**src/rtl/plot_sink_if.sv**
```systemverilog
// Pixel plot request channel and framebuffer write port, bundled for plot_sink.
interface plot_sink_if;
  logic        plot_valid;
  logic        plot_ready;
  logic [7:0]  x;
  logic [6:0]  y;
  logic [2:0]  colour;
  logic        fb_wr_en;
  logic [14:0] fb_addr;
  logic [2:0]  fb_data;
  logic        fb_busy;

  modport master (
    output plot_valid, x, y, colour, fb_busy,
    input  plot_ready, fb_wr_en, fb_addr, fb_data
  );

  modport slave (
    input  plot_valid, x, y, colour, fb_busy,
    output plot_ready, fb_wr_en, fb_addr, fb_data
  );
endinterface

```
**src/rtl/plot_sink.sv**
```systemverilog
// Plot request sink: range check, linear address, small FIFO, then a registered framebuffer write stage.
// state   | meaning
// S_EMPTY | output register holds nothing, fb_wr_en low
// S_WRITE | output register holds a write, fb_wr_en high until fb_busy allows completion
module plot_sink #(
  parameter int WIDTH  = 160,
  parameter int HEIGHT = 120,
  parameter int DEPTH  = 4
) (
  input  logic        i_clk,
  input  logic        i_rst_n,
  plot_sink_if.slave  bus,
  output logic [7:0]  o_drop_count,
  output logic        o_idle
);
  localparam int PW = $clog2(DEPTH);
  localparam int CW = PW + 1;
  localparam logic [CW-1:0] FULL_L   = CW'(DEPTH);
  localparam logic [7:0]    WIDTH_L  = 8'(WIDTH);
  localparam logic [6:0]    HEIGHT_L = 7'(HEIGHT);
  localparam logic [14:0]   WIDTH_A  = 15'(WIDTH);

  typedef enum logic {S_EMPTY, S_WRITE} state_t;

  state_t        r_state, w_state_nxt;
  logic [17:0]   r_mem [DEPTH];
  logic [PW-1:0] r_wr_ptr, r_rd_ptr;
  logic [CW-1:0] r_occ;
  logic [14:0]   r_addr;
  logic [2:0]    r_data;
  logic [7:0]    r_drop;
  logic          w_full, w_empty, w_accept, w_in_range, w_push, w_pop, w_drop;
  logic [14:0]   w_addr;

  assign w_full     = (r_occ == FULL_L);
  assign w_empty    = (r_occ == '0);
  assign w_accept   = bus.plot_valid && !w_full;
  assign w_in_range = (bus.x < WIDTH_L) && (bus.y < HEIGHT_L);
  assign w_push     = w_accept && w_in_range;
  assign w_drop     = w_accept && !w_in_range;
  assign w_addr     = 15'(bus.y) * WIDTH_A + 15'(bus.x);

  // storage has no reset; only pointers and occupancy define validity
  always_ff @(posedge i_clk) begin
    if (w_push) r_mem[r_wr_ptr] <= {w_addr, bus.colour};
  end

  always_ff @(posedge i_clk or negedge i_rst_n) begin
    if (!i_rst_n) begin
      r_wr_ptr <= '0;
      r_rd_ptr <= '0;
      r_occ    <= '0;
      r_state  <= S_EMPTY;
      r_addr   <= '0;
      r_data   <= '0;
      r_drop   <= '0;
    end else begin
      r_state <= w_state_nxt;
      if (w_push) r_wr_ptr <= r_wr_ptr + PW'(1);
      if (w_pop) begin
        r_rd_ptr         <= r_rd_ptr + PW'(1);
        {r_addr, r_data} <= r_mem[r_rd_ptr];
      end
      case ({w_push, w_pop})
        2'b10:   r_occ <= r_occ + CW'(1);
        2'b01:   r_occ <= r_occ - CW'(1);
        default: r_occ <= r_occ;
      endcase
      if (w_drop && (r_drop != 8'hFF)) r_drop <= r_drop + 8'd1;
    end
  end

  always_comb begin
    w_state_nxt = r_state;
    w_pop       = 1'b0;
    case (r_state)
      S_EMPTY: begin
        if (!w_empty) begin
          w_pop       = 1'b1;
          w_state_nxt = S_WRITE;
        end
      end
      S_WRITE: begin
        if (!bus.fb_busy) begin
          if (!w_empty) w_pop = 1'b1;
          else          w_state_nxt = S_EMPTY;
        end
      end
      default: w_state_nxt = S_EMPTY;
    endcase
  end

  assign bus.plot_ready = !w_full;
  assign bus.fb_wr_en   = (r_state == S_WRITE);
  assign bus.fb_addr    = r_addr;
  assign bus.fb_data    = r_data;
  assign o_drop_count   = r_drop;
  assign o_idle         = (r_state == S_EMPTY) && w_empty;
endmodule

```
**src/flat_wrapper.sv**
```systemverilog
// flat-port wrapper written by rule: the top's interface ports become plain ports
module plot_sink_flat 
#(
  parameter int WIDTH  = 160,
  parameter int HEIGHT = 120,
  parameter int DEPTH  = 4
)
  (i_clk, i_rst_n, o_drop_count, o_idle, bus_plot_valid, bus_x, bus_y, bus_colour, bus_fb_busy, bus_plot_ready, bus_fb_wr_en, bus_fb_addr, bus_fb_data);
  plot_sink_if bus_i ();
  input  logic i_clk;
  input  logic i_rst_n;
  output logic [7:0] o_drop_count;
  output logic o_idle;
  input wire logic [$bits(bus_i.plot_valid)-1:0] bus_plot_valid;
  input wire logic [$bits(bus_i.x)-1:0] bus_x;
  input wire logic [$bits(bus_i.y)-1:0] bus_y;
  input wire logic [$bits(bus_i.colour)-1:0] bus_colour;
  input wire logic [$bits(bus_i.fb_busy)-1:0] bus_fb_busy;
  output wire logic [$bits(bus_i.plot_ready)-1:0] bus_plot_ready;
  output wire logic [$bits(bus_i.fb_wr_en)-1:0] bus_fb_wr_en;
  output wire logic [$bits(bus_i.fb_addr)-1:0] bus_fb_addr;
  output wire logic [$bits(bus_i.fb_data)-1:0] bus_fb_data;
  assign bus_i.plot_valid = bus_plot_valid;
  assign bus_i.x = bus_x;
  assign bus_i.y = bus_y;
  assign bus_i.colour = bus_colour;
  assign bus_i.fb_busy = bus_fb_busy;
  assign bus_plot_ready = bus_i.plot_ready;
  assign bus_fb_wr_en = bus_i.fb_wr_en;
  assign bus_fb_addr = bus_i.fb_addr;
  assign bus_fb_data = bus_i.fb_data;
  plot_sink #(.WIDTH(WIDTH), .HEIGHT(HEIGHT), .DEPTH(DEPTH)) u_core (.i_clk(i_clk), .i_rst_n(i_rst_n), .bus(bus_i), .o_drop_count(o_drop_count), .o_idle(o_idle));
endmodule
```
**config.mk**
```make
export PLATFORM = ihp-sg13g2
export DESIGN_NAME = plot_sink_flat
export DESIGN_NICKNAME = d
export VERILOG_FILES = /design/src/rtl/plot_sink_if.sv /design/src/rtl/plot_sink.sv /design/src/flat_wrapper.sv
export SDC_FILE = /design/constraint.sdc
export NUM_CORES = 1
export LEC_CHECK = 0
export ABC_AREA = 1
export ABC_CLOCK_PERIOD_IN_PS = 1400
export BUFFER_PORTS_ARGS = -buffer_cell sg13g2_buf_2
export CAP_MARGIN = 10
export CORE_MARGIN = 35
export CORE_UTILIZATION = 35
export CTS_CLUSTER_SIZE = 5
export DETAILED_ROUTE_END_ITERATION = 7
export MAX_ROUTING_LAYER = Metal4
export PLACE_DENSITY_LB_ADDON = 0.25
export SLEW_MARGIN = 20
export SYNTH_ARGS = -nofsm -noshare
export SYNTH_HDL_FRONTEND = slang
export SYNTH_SLANG_ARGS = --single-unit
```
**constraint.sdc**
```tcl
create_clock -name i_clk -period 1.4 [get_ports i_clk]
set_input_delay 0.21 -clock i_clk [delete_from_list [all_inputs] [get_ports i_clk]]
set_output_delay 0.21 -clock i_clk [all_outputs]
set_load 0.005 [all_outputs]
```
# Yosys cells after proc, flatten, opt, wreduce, memory -nomap -nowiden
# Memories as Yosys holds them, arrays and structs flattened. A register that Yosys moved wholly into a read port is not among the register bits.
# Index checks and enable logic that the tools add are counted.
[totals]
reg_bits = 16
mem_bits_rw = 72
input_bits = 22
output_inout_bits = 29
elab_cells = 39
mem_count = 1
[memory_table]
columns = ["name", "words", "word_bits", "rd", "rd_clocked_by_memory_dff", "wr", "line", "rtl"]
rows = [
  ["u_core.r_mem", 4, 18, 1, 1, 1, "plot_sink.sv:26", "logic [17:0] r_mem [DEPTH];"],
]
[classes]
n_addsub = 6
multipliers = 1
order_cmp = 2
n_eq_ne = 4
n_mux = 8
n_bitwise = 1
n_reduce_logical = 11
[op_table]
columns = ["cell", "count"]
rows = [
  ["15-bit by 8-bit adder with 15-bit output", 1],
  ["7-bit by 3-bit multiplier with 10-bit output, second input constant", 1],
  ["8-bit by 1-bit adder with 8-bit output, second input constant", 1],
  ["8-bit < comparator, second input constant", 1],
  ["8-bit inequality test, second input constant", 1],
  ["7-bit < comparator, second input constant", 1],
  ["1-bit logical AND", 6],
  ["3-bit case mux with 2 select lines", 1],
  ["1-bit two-way mux", 5],
  ["2-bit by 1-bit adder with 2-bit output, second input constant", 2],
  ["1-bit case mux with 2 select lines", 2],
  ["3-bit by 1-bit adder with 3-bit output, second input constant", 1],
  ["3-bit == test, second input constant", 1],
  ["1-bit logical NOT", 3],
  ["3-bit logical NOT", 1],
  ["3-bit by 1-bit subtractor with 3-bit output, second input constant", 1],
  ["2-bit by 1-bit == test with 1-bit output, second input constant", 1],
  ["2-bit == test, second input constant", 1],
  ["2-bit nonzero test", 1],
  ["1-bit NOT", 1],
]

# Longest topological paths before layout
# Gate-level depths: netlist (run 1).
[logic_depth]
ltp_word = 6
depth_mapped = 13
depth_no_buf = 13

# Worst setup path before layout (run 1)
# OpenSTA, ideal clock, no wires.
[synth_timing]
path_kind = "in2reg"
startpoint = "in bus_y[3]"
endpoint = "mem u_core.r_mem[2][17]"
setup_ns = 0.120
arrival_ns = 1.035
required_time_ns = 1.280
path_slack_ns = 0.244
cell_stages = 11
n_path_buf = 0
cell_sequence = "nor2_2 -> inv_2 -> nand2_2 -> xnor2_1 -> nor2b_2 -> nand3_1 -> nor2b_2 -> nand2_2 -> nor2_2 -> nor3_1 -> nor2b_1"
[synth_via]
elab_chain_len = 5
word_cells_on_any_way = 7
classes_between = "add/sub (1); mul (1); order compare (1); mux (2); reduce/logical (2)"
[synth_rtl]
columns = ["item", "line", "rtl"]
rows = [
  ["start: declaration", "flat_wrapper.sv:16", "input wire logic [$bits(bus_i.y)-1:0] bus_y;"],
  ["parallel branches: the longest is 5 deep, another holds 15-bit by 8-bit adder with 15-bit output", "-", ""],
  ["end: declaration", "plot_sink.sv:26", ""],
]
# Parallel ways; which one is timed is not known.

# Final worst setup path (run 1)
[layout_timing]
startpoint = "reg u_core.r_occ[0]"
endpoint = "mem u_core.r_mem[0][0]"
[layout_via]
elab_chain_len = 6
[layout_rtl]
columns = ["item", "line", "rtl"]
rows = [
  ["start: declaration", "plot_sink.sv:28", "logic [CW-1:0] r_occ;"],
  ["start signal: assignment", "plot_sink.sv:65", "2'b10: r_occ <= r_occ + CW'(1);"],
  ["start signal: assignment", "plot_sink.sv:66", "2'b01: r_occ <= r_occ - CW'(1);"],
  ["start signal: assignment", "plot_sink.sv:67", "default: r_occ <= r_occ;"],
  ["3-bit == test", "plot_sink.sv:35", "assign w_full = (r_occ == FULL_L);"],
  ["1-bit logical NOT", "plot_sink.sv:37", "assign w_accept = bus.plot_valid && !w_full;"],
  ["1-bit logical AND", "plot_sink.sv:37", ""],
  ["1-bit logical AND", "plot_sink.sv:39", "assign w_push = w_accept && w_in_range;"],
  ["1-bit two-way mux", "plot_sink.sv:45", "if (w_push) r_mem[r_wr_ptr] <= {w_addr, bus.colour};"],
  ["1-bit two-way mux (implied by the code)", "plot_sink.sv:45", ""],
]
# Every way passes these cells.

==> results of run 1 <==
worst max-delay path: cells and delay by family (launching register included):
family          cells  cell delay [ns]
flops               1             0.21
compound gates      1             0.11
buf+inv             2             0.24
simple gates        6             0.60
routing by layer:
layer | GRT usage | vias up | share of wire
Metal4 | 0 | 0 | 0.0052
Metal2 | 0.102 | 1802 | 0.56
Metal5 | - | - | 0
Metal1 | - | 2247 | -
Metal3 | 0.0675 | 25 | 0.43
sequential cells by signal (all words and copies together) (netlist names):
| signal | count |
|---|---|
| u_core.bus.fb_wr_en | 1 |
| u_core.bus.fb_data | 3 |
| u_core.o_drop_count | 8 |
| u_core.r_rd_ptr | 2 |
| u_core.r_mem | 72 |
| u_core.bus.fb_addr | 15 |
| u_core.r_occ | 3 |
| u_core.r_wr_ptr | 2 |
area by class of cell:
type | count | area [sq um] | area share
Sequential cell | 106 | 5190 | 0.454
Multi-Input combinational cell | 388 | 3680 | 0.322
Timing Repair Buffer | 111 | 940 | 0.0822
Clock buffer | 17 | 749 | 0.0656
Tie cell | 72 | 523 | 0.0457
Inverter | 56 | 316 | 0.0276
Clock inverter | 6 | 32.7 | 0.00286
Yosys cell counts (all sizes together):
master,instances,area share
a21o,4,0.0054
a21oi,55,0.053
a22oi,1,0.0011
and2,2,0.0019
and3,1,0.0013
buf,26,0.028
dfrbpq,106,0.55
inv,56,0.033
mux2,20,0.038
nand2,89,0.071
nand2b,6,0.0058
nand3,11,0.011
nand3b,1,0.0013
nand4,1,0.0012
nor2,58,0.046
nor2b,14,0.015
nor3,4,0.0038
o21ai,92,0.088
or2,1,0.00096
tiehi,1,0.00077
xnor2,22,0.034
xor2,6,0.0092
through the flow:
step | area, sq um | setup slack, ns | TNS (ns) | total power, uW
3_3_place_gp | 10600 | 0.00253 | 0 | 9330
6_report | 11400 | 0.0989 | 0 | 11900
2_1_floorplan | 9960 | 0.244 | 0 | 8360
5_1_grt | 11400 | -0.00627 | -0.00627 | 12600
4_1_cts | 11400 | 0.0951 | 0 | 12000
3_5_place_dp | 10600 | -0.0358 | -0.141 | 9420
final timing paths:
path / start / to / slack (ns) / depth (start not counted)
max: u_core.r_occ[0] / u_core.r_mem[0][0] / 0.1 / 9
min: bus_fb_busy / u_core.bus.fb_wr_en / 0.13 / 3
max reg2reg: u_core.r_occ[0] / u_core.r_mem[0][0] / 0.1 / 9
min reg2reg: u_core.r_mem[3][4] / u_core.r_mem[3][4] / 0.29 / 2
max in group asynchronous: i_rst_n / u_core.r_rd_ptr[1] / 0.91 / 2
min in group asynchronous: i_rst_n / u_core.o_drop_count[7] / 0.18 / 1
kinds of logic (layout without fill, tap and decap cells):
| kind of cell | count (synthesis) | count (layout) | synth area share |
|---|---|---|---|
| buffers and inverters | 82 | 190 | 0.0614 |
| muxes | 20 | 20 | 0.0384 |
| AOI/OAI and AO/OA | 152 | 152 | 0.148 |
| xor gates and xnor gates | 28 | 28 | 0.0430 |
| and+or+nand+nor | 188 | 188 | 0.159 |
| DFF | 106 | 106 | 0.550 |
| other | 1 | 72 | 0.000768 |
layout by cell type (no fill, tap or decap), drive strengths merged:
cell,instances
buf,128
dfrbpq,106
o21ai,92
nand2,89
tiehi,72
inv,62
nor2,58
a21oi,55
xnor2,22
mux2,20
nor2b,14
nand3,11
nand2b,6
xor2,6
a21o,4
nor3,4
and2,2
or2,1
a22oi,1
nand4,1
nand3b,1
and3,1
power breakdown:
group          total (uW)  switching [uW]  internal, uW
registers            6480             474          6010
clock network        2570             846          1720
logic                2860            1580          1290
==> flow_summary.yaml, run 1 <==
routing:
  drt-wirelength-per-cell_um: 22.5
  routed-via-count: 4074
  firstDrtPassIters: 5
  dr_wl_metal3_um: 7360
  routed_via_density: 5.39
  wirelength_um: 17000
  metal4_layer_wire_length_in_the_routed_design_um: 88
  detail_route.iter0.violations: 141
  metal2Wirelength_um: 9590
  route.antenna.remaining_nets: 0
  detail_route.drc_violations: 0
timing:
  timing.final.hold_violations: 0
  worst_hold_slack_ns: 0.126
  timing_max_transition_violations_final: 0
  timing.slew.headroom: 0.885
  clock.fmax_mhz: 769
  grt_setup_unrepaired: "yes"
  final.setup_skew_ns: 0.00906
  finalCritPeriodShare: 0.929
  drv_fanout: 1
  period_minus_slack_ns: 1.30
  tightestPinTransition_ns: 0.288
  setup_violations: 0
pwr:
  power-per-cell-area_nw_per_um2: 1040
  static-leakage-power_uw: 0.974
  peakVddDrop_uv: 26900
cells_and_area:
  finalCoreUtilization: 0.439
  nFillCells: 1598
  antenna-diode-count: 0
  synthToLayoutAreaGrowth_pct: 20.9
  nNetsFinal: 774
  drive_above_1_share: 0.135
  stdcell_count: 756
grt:
  number_of_antenna_violations_at_the_first_check_in_global_routing: 0
  first_global_vias: 4253
  grtUsageTotal: 0.0574
  grt_start_max_net_pins: 17
  first_pass_grt_wire_length_um: 26600
  grt_remaining_overflow: 0
clock_tree:
  tritoncts: "done"
  max-clock-path-buffers: 2
  cts_root_buf: "sg13g2_buf_8"
  cts-buffers-inserted: 17
  cts_hold_buffers: 0
  clock_sinks: 106
  cts-htree-levels: 4
  register_clock_pin_slew_on_the_reported_worst_setup_and_hold_paths_ns: 0.03
  clock_network_latency_to_the_later_pin_of_the_worst_skew_pair_ns: 0.30
  cts-resized-gates: 0
  post-cts-setup-buffers: 0
die:
  fp.coreArea_sq_um: 26100
  die_y_um: 234
  die_width_um: 234
  starting_density: 0.363
  tap-cell-count: 0
  placementRows: 42
  ios: 51
  dieArea_sq_um: 54900
synthesis:
  yosys_warn_count: 1
  mappedNetlistArea_sq_um: 9450
  synth.ff_latch_count: 106
  synthesis.area_per_instance_sq_um: 16.4
  synth.yosys.seq_area_share: 0.550
  synthesis.instances: 577
  synthDistinctLibCells: 30
run_status:
  status: "finished, violations left"
  failed_checks: "max-fanout violations"
setup_path:
  critPathLaunchType: "register"
  critPathRequiredTime_ns: 1.56
  slowest_stage: "sg13g2_dfrbpq_1"
  crit_path_cell_chain: "nor2_1 -> nand2_1 -> and2_1 -> nand2_1 -> nor2_1 -> nand2_2 -> buf_2 -> buf_1 -> o21ai_1"
  cp_slowest_stage_delay_ns: 0.21
  crit_path_max_fanout: 7
  path_class: "reg -> reg"
  worst-endpoint-arrival_ns: 1.46
  timing.critical_path.to_type: "register"
placed_design:
  detailed_place_hpwl_um: 13600
  port_buffers: 50
  gp_congestion: 0.597
  place_inst: 733
min_path:
  worstHoldPathType: "in -> reg"
run:
  timing.max_cap.violations: 0
(Power assumes the default switching activity.)
==> run 2, diff against run 1 <==
--- a/config.mk
+++ b/config.mk
@@ -13,7 +13,6 @@
 export CORE_UTILIZATION = 35
 export CTS_CLUSTER_SIZE = 5
 export DETAILED_ROUTE_END_ITERATION = 7
-export MAX_ROUTING_LAYER = Metal4
 export PLACE_DENSITY_LB_ADDON = 0.25
 export SLEW_MARGIN = 20
 export SYNTH_ARGS = -nofsm -noshare
==> run 2 against run 1 <==
Net effect: fmax increased by 0.43%; worst setup slack improved by 0.0056 ns; power about the same; critical endpoint unchanged; largest cell class unchanged; sequential share of layout area unchanged; the run still ends with max-fanout violations unresolved; clock power about the same; die area unchanged; via count increased by 0.86%; count of clock-buffer cells in the layout unchanged.
==> flow_summary.yaml, run 2 (synthesis gave the netlist of run 1 again) <==
clock_tree:
  max-clock-path-buffers: 2
  cts-buffers-inserted: 17
  post-cts-setup-buffers: 0
  clock_sinks: 106
  clock_network_latency_to_the_later_pin_of_the_worst_skew_pair_ns: 0.30
  register_clock_pin_slew_on_the_reported_worst_setup_and_hold_paths_ns: 0.03
  cts-htree-levels: 4
  cts_root_buf: "sg13g2_buf_8"
  tritoncts: "done"
routing:
  detail_route.iter0.violations: 153
  route.antenna.remaining_nets: 0
  detail_route.drc_violations: 0
  routed-via-count: 4109
  routed_via_density: 5.44
  drt-wirelength-per-cell_um: 22.4
  wirelength_um: 17000
  firstDrtPassIters: 4
setup_path:
  worst-endpoint-arrival_ns: 1.45
  slowest_stage: "sg13g2_dfrbpq_1"
  critPathRequiredTime_ns: 1.56
  timing.critical_path.max_delay_family: "simple AND/OR/NAND/NOR gates"
  crit_path_cell_chain: "nor2_1 -> nand2_1 -> and2_1 -> nand2_1 -> nor2_1 -> nand2_2 -> buf_2 -> buf_1 -> o21ai_1"
  worst-path-buf-inv: 2
  cp_slowest_stage_delay_ns: 0.21
  timing.critical_path.to_type: "register"
  crit_path_max_fanout: 7
  path_class: "reg -> reg"
  critPathLaunchType: "register"
run:
  timing.max_cap.violations: 0
placed_design:
  gp_congestion: 0.485
  dpl_cell_area_sq_um: 10600
  place_inst: 733
  dp_worst_setup_slack_ns: -0.0358
  port_buffers: 50
  detailed_place_hpwl_um: 13600
pwr:
  power-per-cell-area_nw_per_um2: 1040
  peakVddDrop_uv: 27100
  static-leakage-power_uw: 0.974
die:
  placementRows: 42
  ios: 51
  tap-cell-count: 0
  die_width_um: 234
  dieArea_sq_um: 54900
  starting_density: 0.363
  die_y_um: 234
  fp.coreArea_sq_um: 26100
cells_and_area:
  stdcell_count: 756
  nNetsFinal: 774
  finalCoreUtilization: 0.439
  antenna-diode-count: 0
  synthToLayoutAreaGrowth_pct: 20.9
  final_common_cell: "sg13g2_dfrbpq_1"
  final_design_area_no_fill_sq_um: 11400
  largest_register: "u_core.r_mem"
  layout_common_cells: "106 x sg13g2_dfrbpq_1, 92 x sg13g2_o21ai_1, 80 x sg13g2_nand2_1, 72 x sg13g2_tiehi, 58 x sg13g2_buf_2"
  drive_above_1_share: 0.135
  largest_reg_flops: 72
timing:
  final.setup_skew_ns: 0.00373
  clock.fmax_mhz: 772
  tightestPinTransition_ns: 0.286
  timing.final.hold_violations: 0
  period_minus_slack_ns: 1.30
  drv_fanout: 1
  post-route-worst-setup-slack_ns: 0.104
  grt_setup_unrepaired: "yes"
  finalCritPeriodShare: 0.925
  setup_violations: 0
  timing_max_transition_violations_final: 0
  timing.slew.headroom: 0.886
grt:
  grt_remaining_overflow: 0
  grtUsageTotal: 0.0417
  first_global_vias: 4225
  first_pass_grt_wire_length_um: 26500
  number_of_antenna_violations_at_the_first_check_in_global_routing: 0
  grt_start_max_net_pins: 17
run_status:
  failed_checks: "max-fanout violations"
  status: "finished, violations left"
min_path:
  worstHoldPathType: "in -> reg"
==> run 2: cell counts in the layout (fill, tap and decap cells not counted) <==
Identical to the previous run, type by type.
==> run 2: final timing paths <==
| kind | from | end | slack [ns] | cells after the start |
|---|---|---|---|---|
| worst max register to register | u_core.r_occ[0] | u_core.r_mem[0][0] | 0.10 | 9 |
| worst max-delay path | u_core.r_occ[0] | u_core.r_mem[0][0] | 0.10 | 9 |
| worst min-delay path | bus_fb_busy | u_core.bus.fb_wr_en | 0.13 | 3 |
| worst min register to register | u_core.r_mem[1][9] | u_core.r_mem[1][9] | 0.29 | 2 |
| min in group asynchronous | i_rst_n | u_core.o_drop_count[7] | 0.17 | 1 |
| max in group asynchronous | i_rst_n | u_core.bus.fb_addr[2] | 0.91 | 2 |
==> run 2: routing by layer <==
metal	wire [um]	part of all wire	GRT usage	up-vias
Metal2	9330	0.55	0.103	1806
Metal5	0	0	0	-
Metal3	7320	0.43	0.0672	50
Metal1	-	-	-	2253
Metal4	307	0.018	0	0
==> run 2: worst reg2reg max path, stage delays in order, from the launching register on <==
cell	delay [ns]
sg13g2_dfrbpq_1	0.21
sg13g2_nor2_1	0.07
sg13g2_nand2_1	0.05
sg13g2_and2_1	0.11
sg13g2_nand2_1	0.11
sg13g2_nor2_1	0.15
sg13g2_nand2_2	0.11
sg13g2_buf_2	0.13
sg13g2_buf_1	0.11
sg13g2_o21ai_1	0.11
==> run 2: metrics by stage <==
| step | total power (uW) | setup TNS [ns] | hold WS, ns |
|---|---|---|---|
| finish | 11900 | 0 | 0.129 |
| global route | 12600 | -0.00467 | 0.101 |
| CTS | 12000 | 0 | 0.107 |
| detailed placement | 9420 | -0.141 | 0.282 |
| global placement | 9330 | 0 | 0.279 |
| floorplan | 8360 | 0 | 0.267 |
==> run 2: report_power, final <==
group / switching, uW / internal (uW)
clock: 847 / 1720
combinational: 1570 / 1290
sequential: 473 / 6010
total: 2890 / 9020
==> run 2: area by class of cell <==
type	instances	area, sq um
Clock buffer	17	749
Clock inverter	6	32.7
Timing Repair Buffer	111	940
Sequential cell	106	5190
Tie cell	72	523
Fill cell	1598	14600
Inverter	56	316
Multi-Input combinational cell	388	3680
==> run 2: what timing repair did <==
item                                    CTS  global route
hold buffers                              0             0
endpoints found under the setup margin    0             7
gates resized for setup                   0             2
==> run 3, diff against run 2 <==
--- a/config.mk
+++ b/config.mk
@@ -9,6 +9,7 @@
 export ABC_CLOCK_PERIOD_IN_PS = 1400
 export BUFFER_PORTS_ARGS = -buffer_cell sg13g2_buf_2
 export CAP_MARGIN = 10
+export CORE_ASPECT_RATIO = 1.2
 export CORE_MARGIN = 35
 export CORE_UTILIZATION = 35
 export CTS_CLUSTER_SIZE = 5
==> run 3 against run 2 <==
Net effect: largest cell class unchanged; critical endpoint is now u_core.r_mem[1][17]; sequential power is essentially flat; critical path depth up 1; critical path type unchanged; worst hold slack got worse by 0.011 ns; the flow still finishes with violations (max-fanout violations); global-route usage is 0.14 points higher.
==> flow_summary.yaml, run 3 (synthesis gave the netlist of run 1 again) <==
run_status:
  status: "finished, violations left"
  failed_checks: "max-fanout violations"
clock_tree:
  tritoncts: "done"
  clock_network_latency_to_the_later_pin_of_the_worst_skew_pair_ns: 0.30
  cts-buffers-inserted: 17
  clock_sinks: 106
  register_clock_pin_slew_on_the_reported_worst_setup_and_hold_paths_ns: 0.03
  post-cts-setup-buffers: 0
  max-clock-path-buffers: 2
  cts_root_buf: "sg13g2_buf_8"
  cts-htree-levels: 4
die:
  ios: 51
  placementRows: 46
  fp.coreArea_sq_um: 26000
  starting_density: 0.363
  die_y_um: 250
  die_width_um: 220
  tap-cell-count: 0
  dieArea_sq_um: 55000
grt:
  grt_remaining_overflow: 0
  first_pass_grt_wire_length_um: 27600
  grt_start_max_net_pins: 17
  first_global_vias: 4267
  number_of_antenna_violations_at_the_first_check_in_global_routing: 0
  grtUsageTotal: 0.0431
cells_and_area:
  largest_reg_flops: 72
  nNetsFinal: 774
  layout_common_cells: "106 x sg13g2_dfrbpq_1, 92 x sg13g2_o21ai_1, 79 x sg13g2_nand2_1, 72 x sg13g2_tiehi, 62 x sg13g2_buf_2"
  drive_above_1_share: 0.156
  final_common_cell: "sg13g2_dfrbpq_1"
  stdcell_count: 756
  synthToLayoutAreaGrowth_pct: 21.9
  final_design_area_no_fill_sq_um: 11500
  nFillCells: 1612
  largest_register: "u_core.r_mem"
  antenna-diode-count: 0
pwr:
  power-per-cell-area_nw_per_um2: 1040
  peakVddDrop_uv: 14000
  power.total_uw: 12000
  static-leakage-power_uw: 0.964
min_path:
  worstHoldPathCells: 3
  worstHoldPathType: "in -> reg"
  hold_path.startpoint: "bus_fb_busy"
timing:
  finalCritPeriodShare: 0.896
  timing.final.hold_violations: 0
  drv_fanout: 1
  final.setup_skew_ns: 0.00430
  post-route-worst-setup-slack_ns: 0.146
  clock.fmax_mhz: 798
  timing.slew.headroom: 0.884
  timing_max_transition_violations_final: 0
  setup_violations: 0
  period_minus_slack_ns: 1.25
  tightestPinTransition_ns: 0.290
setup_path:
  critPathRequiredTime_ns: 1.58
  critPathLaunchType: "register"
  critical_path_source: "u_core.r_occ[0]"
  worst_r2r_startpoint: "u_core.r_occ[0]"
  path_class: "reg -> reg"
  crit_path_max_fanout: 7
  worst-endpoint-arrival_ns: 1.43
  r2r_cell_count: 10
  timing.critical_path.to_type: "register"
placed_design:
  dp_worst_setup_slack_ns: -0.0510
  detailed_place_hpwl_um: 13900
  dpl_cell_area_sq_um: 10700
  gp_congestion: 0.498
  place_inst: 733
  port_buffers: 50
routing:
  firstDrtPassIters: 4
  routed-via-count: 4054
  detail_route.iter0.violations: 167
  wirelength_um: 17100
  dr_wl_metal3_um: 7280
  routed_via_density: 5.36
  metal4_layer_wire_length_in_the_routed_design_um: 249
  drt-wirelength-per-cell_um: 22.7
  detail_route.drc_violations: 0
  metal2Wirelength_um: 9610
  route.antenna.remaining_nets: 0
run:
  timing.max_cap.violations: 0
run 3: power breakdown:
| group | total, uW | switching [uW] | internal [uW] |
|---|---|---|---|
| logic | 2930 | 1590 | 1340 |
| registers | 6470 | 463 | 6010 |
| clock network | 2580 | 860 | 1720 |
| total | 12000 | 2910 | 9070 |
run 3: what timing repair did:
action	CTS	global route
endpoints found under the hold margin	0	0
setup endpoints to repair	0	60
hold buffers	0	0
gates resized for setup	0	8
run 3: cell type report:
type / instances / area (sq um) / share of cell area
clock buffers: 17 / 749 / 0.0651
clock inverters: 6 / 32.7 / 0.00284
inverters: 56 / 316 / 0.0274
multi-input cells: 388 / 3700 / 0.321
flip-flops and latches: 106 / 5190 / 0.451
tie cells: 72 / 523 / 0.0454
repair buffers: 111 / 1010 / 0.0876
run 3: worst paths after layout:
kind	slack, ns	endpoint
max	0.15	u_core.r_mem[1][17]
min reg2reg	0.29	u_core.r_mem[1][9]
min	0.12	u_core.bus.fb_wr_en
min in group asynchronous	0.15	u_core.bus.fb_addr[8]
max in group asynchronous	0.88	u_core.r_wr_ptr[1]
max reg2reg	0.15	u_core.r_mem[1][17]
run 3: critical path: stages (launching register included):
cell             delay (ns)
sg13g2_dfrbpq_1        0.21
sg13g2_nor2_2          0.07
sg13g2_nand2_1         0.05
sg13g2_and2_2          0.13
sg13g2_nand2_2         0.08
sg13g2_nor2b_2         0.10
sg13g2_nand2_1         0.12
sg13g2_buf_4           0.12
sg13g2_buf_2           0.11
sg13g2_nand2_1         0.04
sg13g2_nor2b_1         0.08
run 3: per-layer routing:
metal	GRT usage	vias up	part of all wire
Metal5	0	-	0.00041
Metal4	0	2	0.015
Metal3	0.0666	55	0.42
Metal2	0.110	1749	0.56
Metal1	-	2248	-
run 3: metrics by stage:
stage	TNS (ns)	util	hold WS, ns
floorplan	0	-	0.267
global placement	-0.0221	0.411	0.277
detailed placement	-0.530	0.411	0.281
CTS	0	0.441	0.104
global route	-0.0361	0.442	0.114
finish	0	0.442	0.118
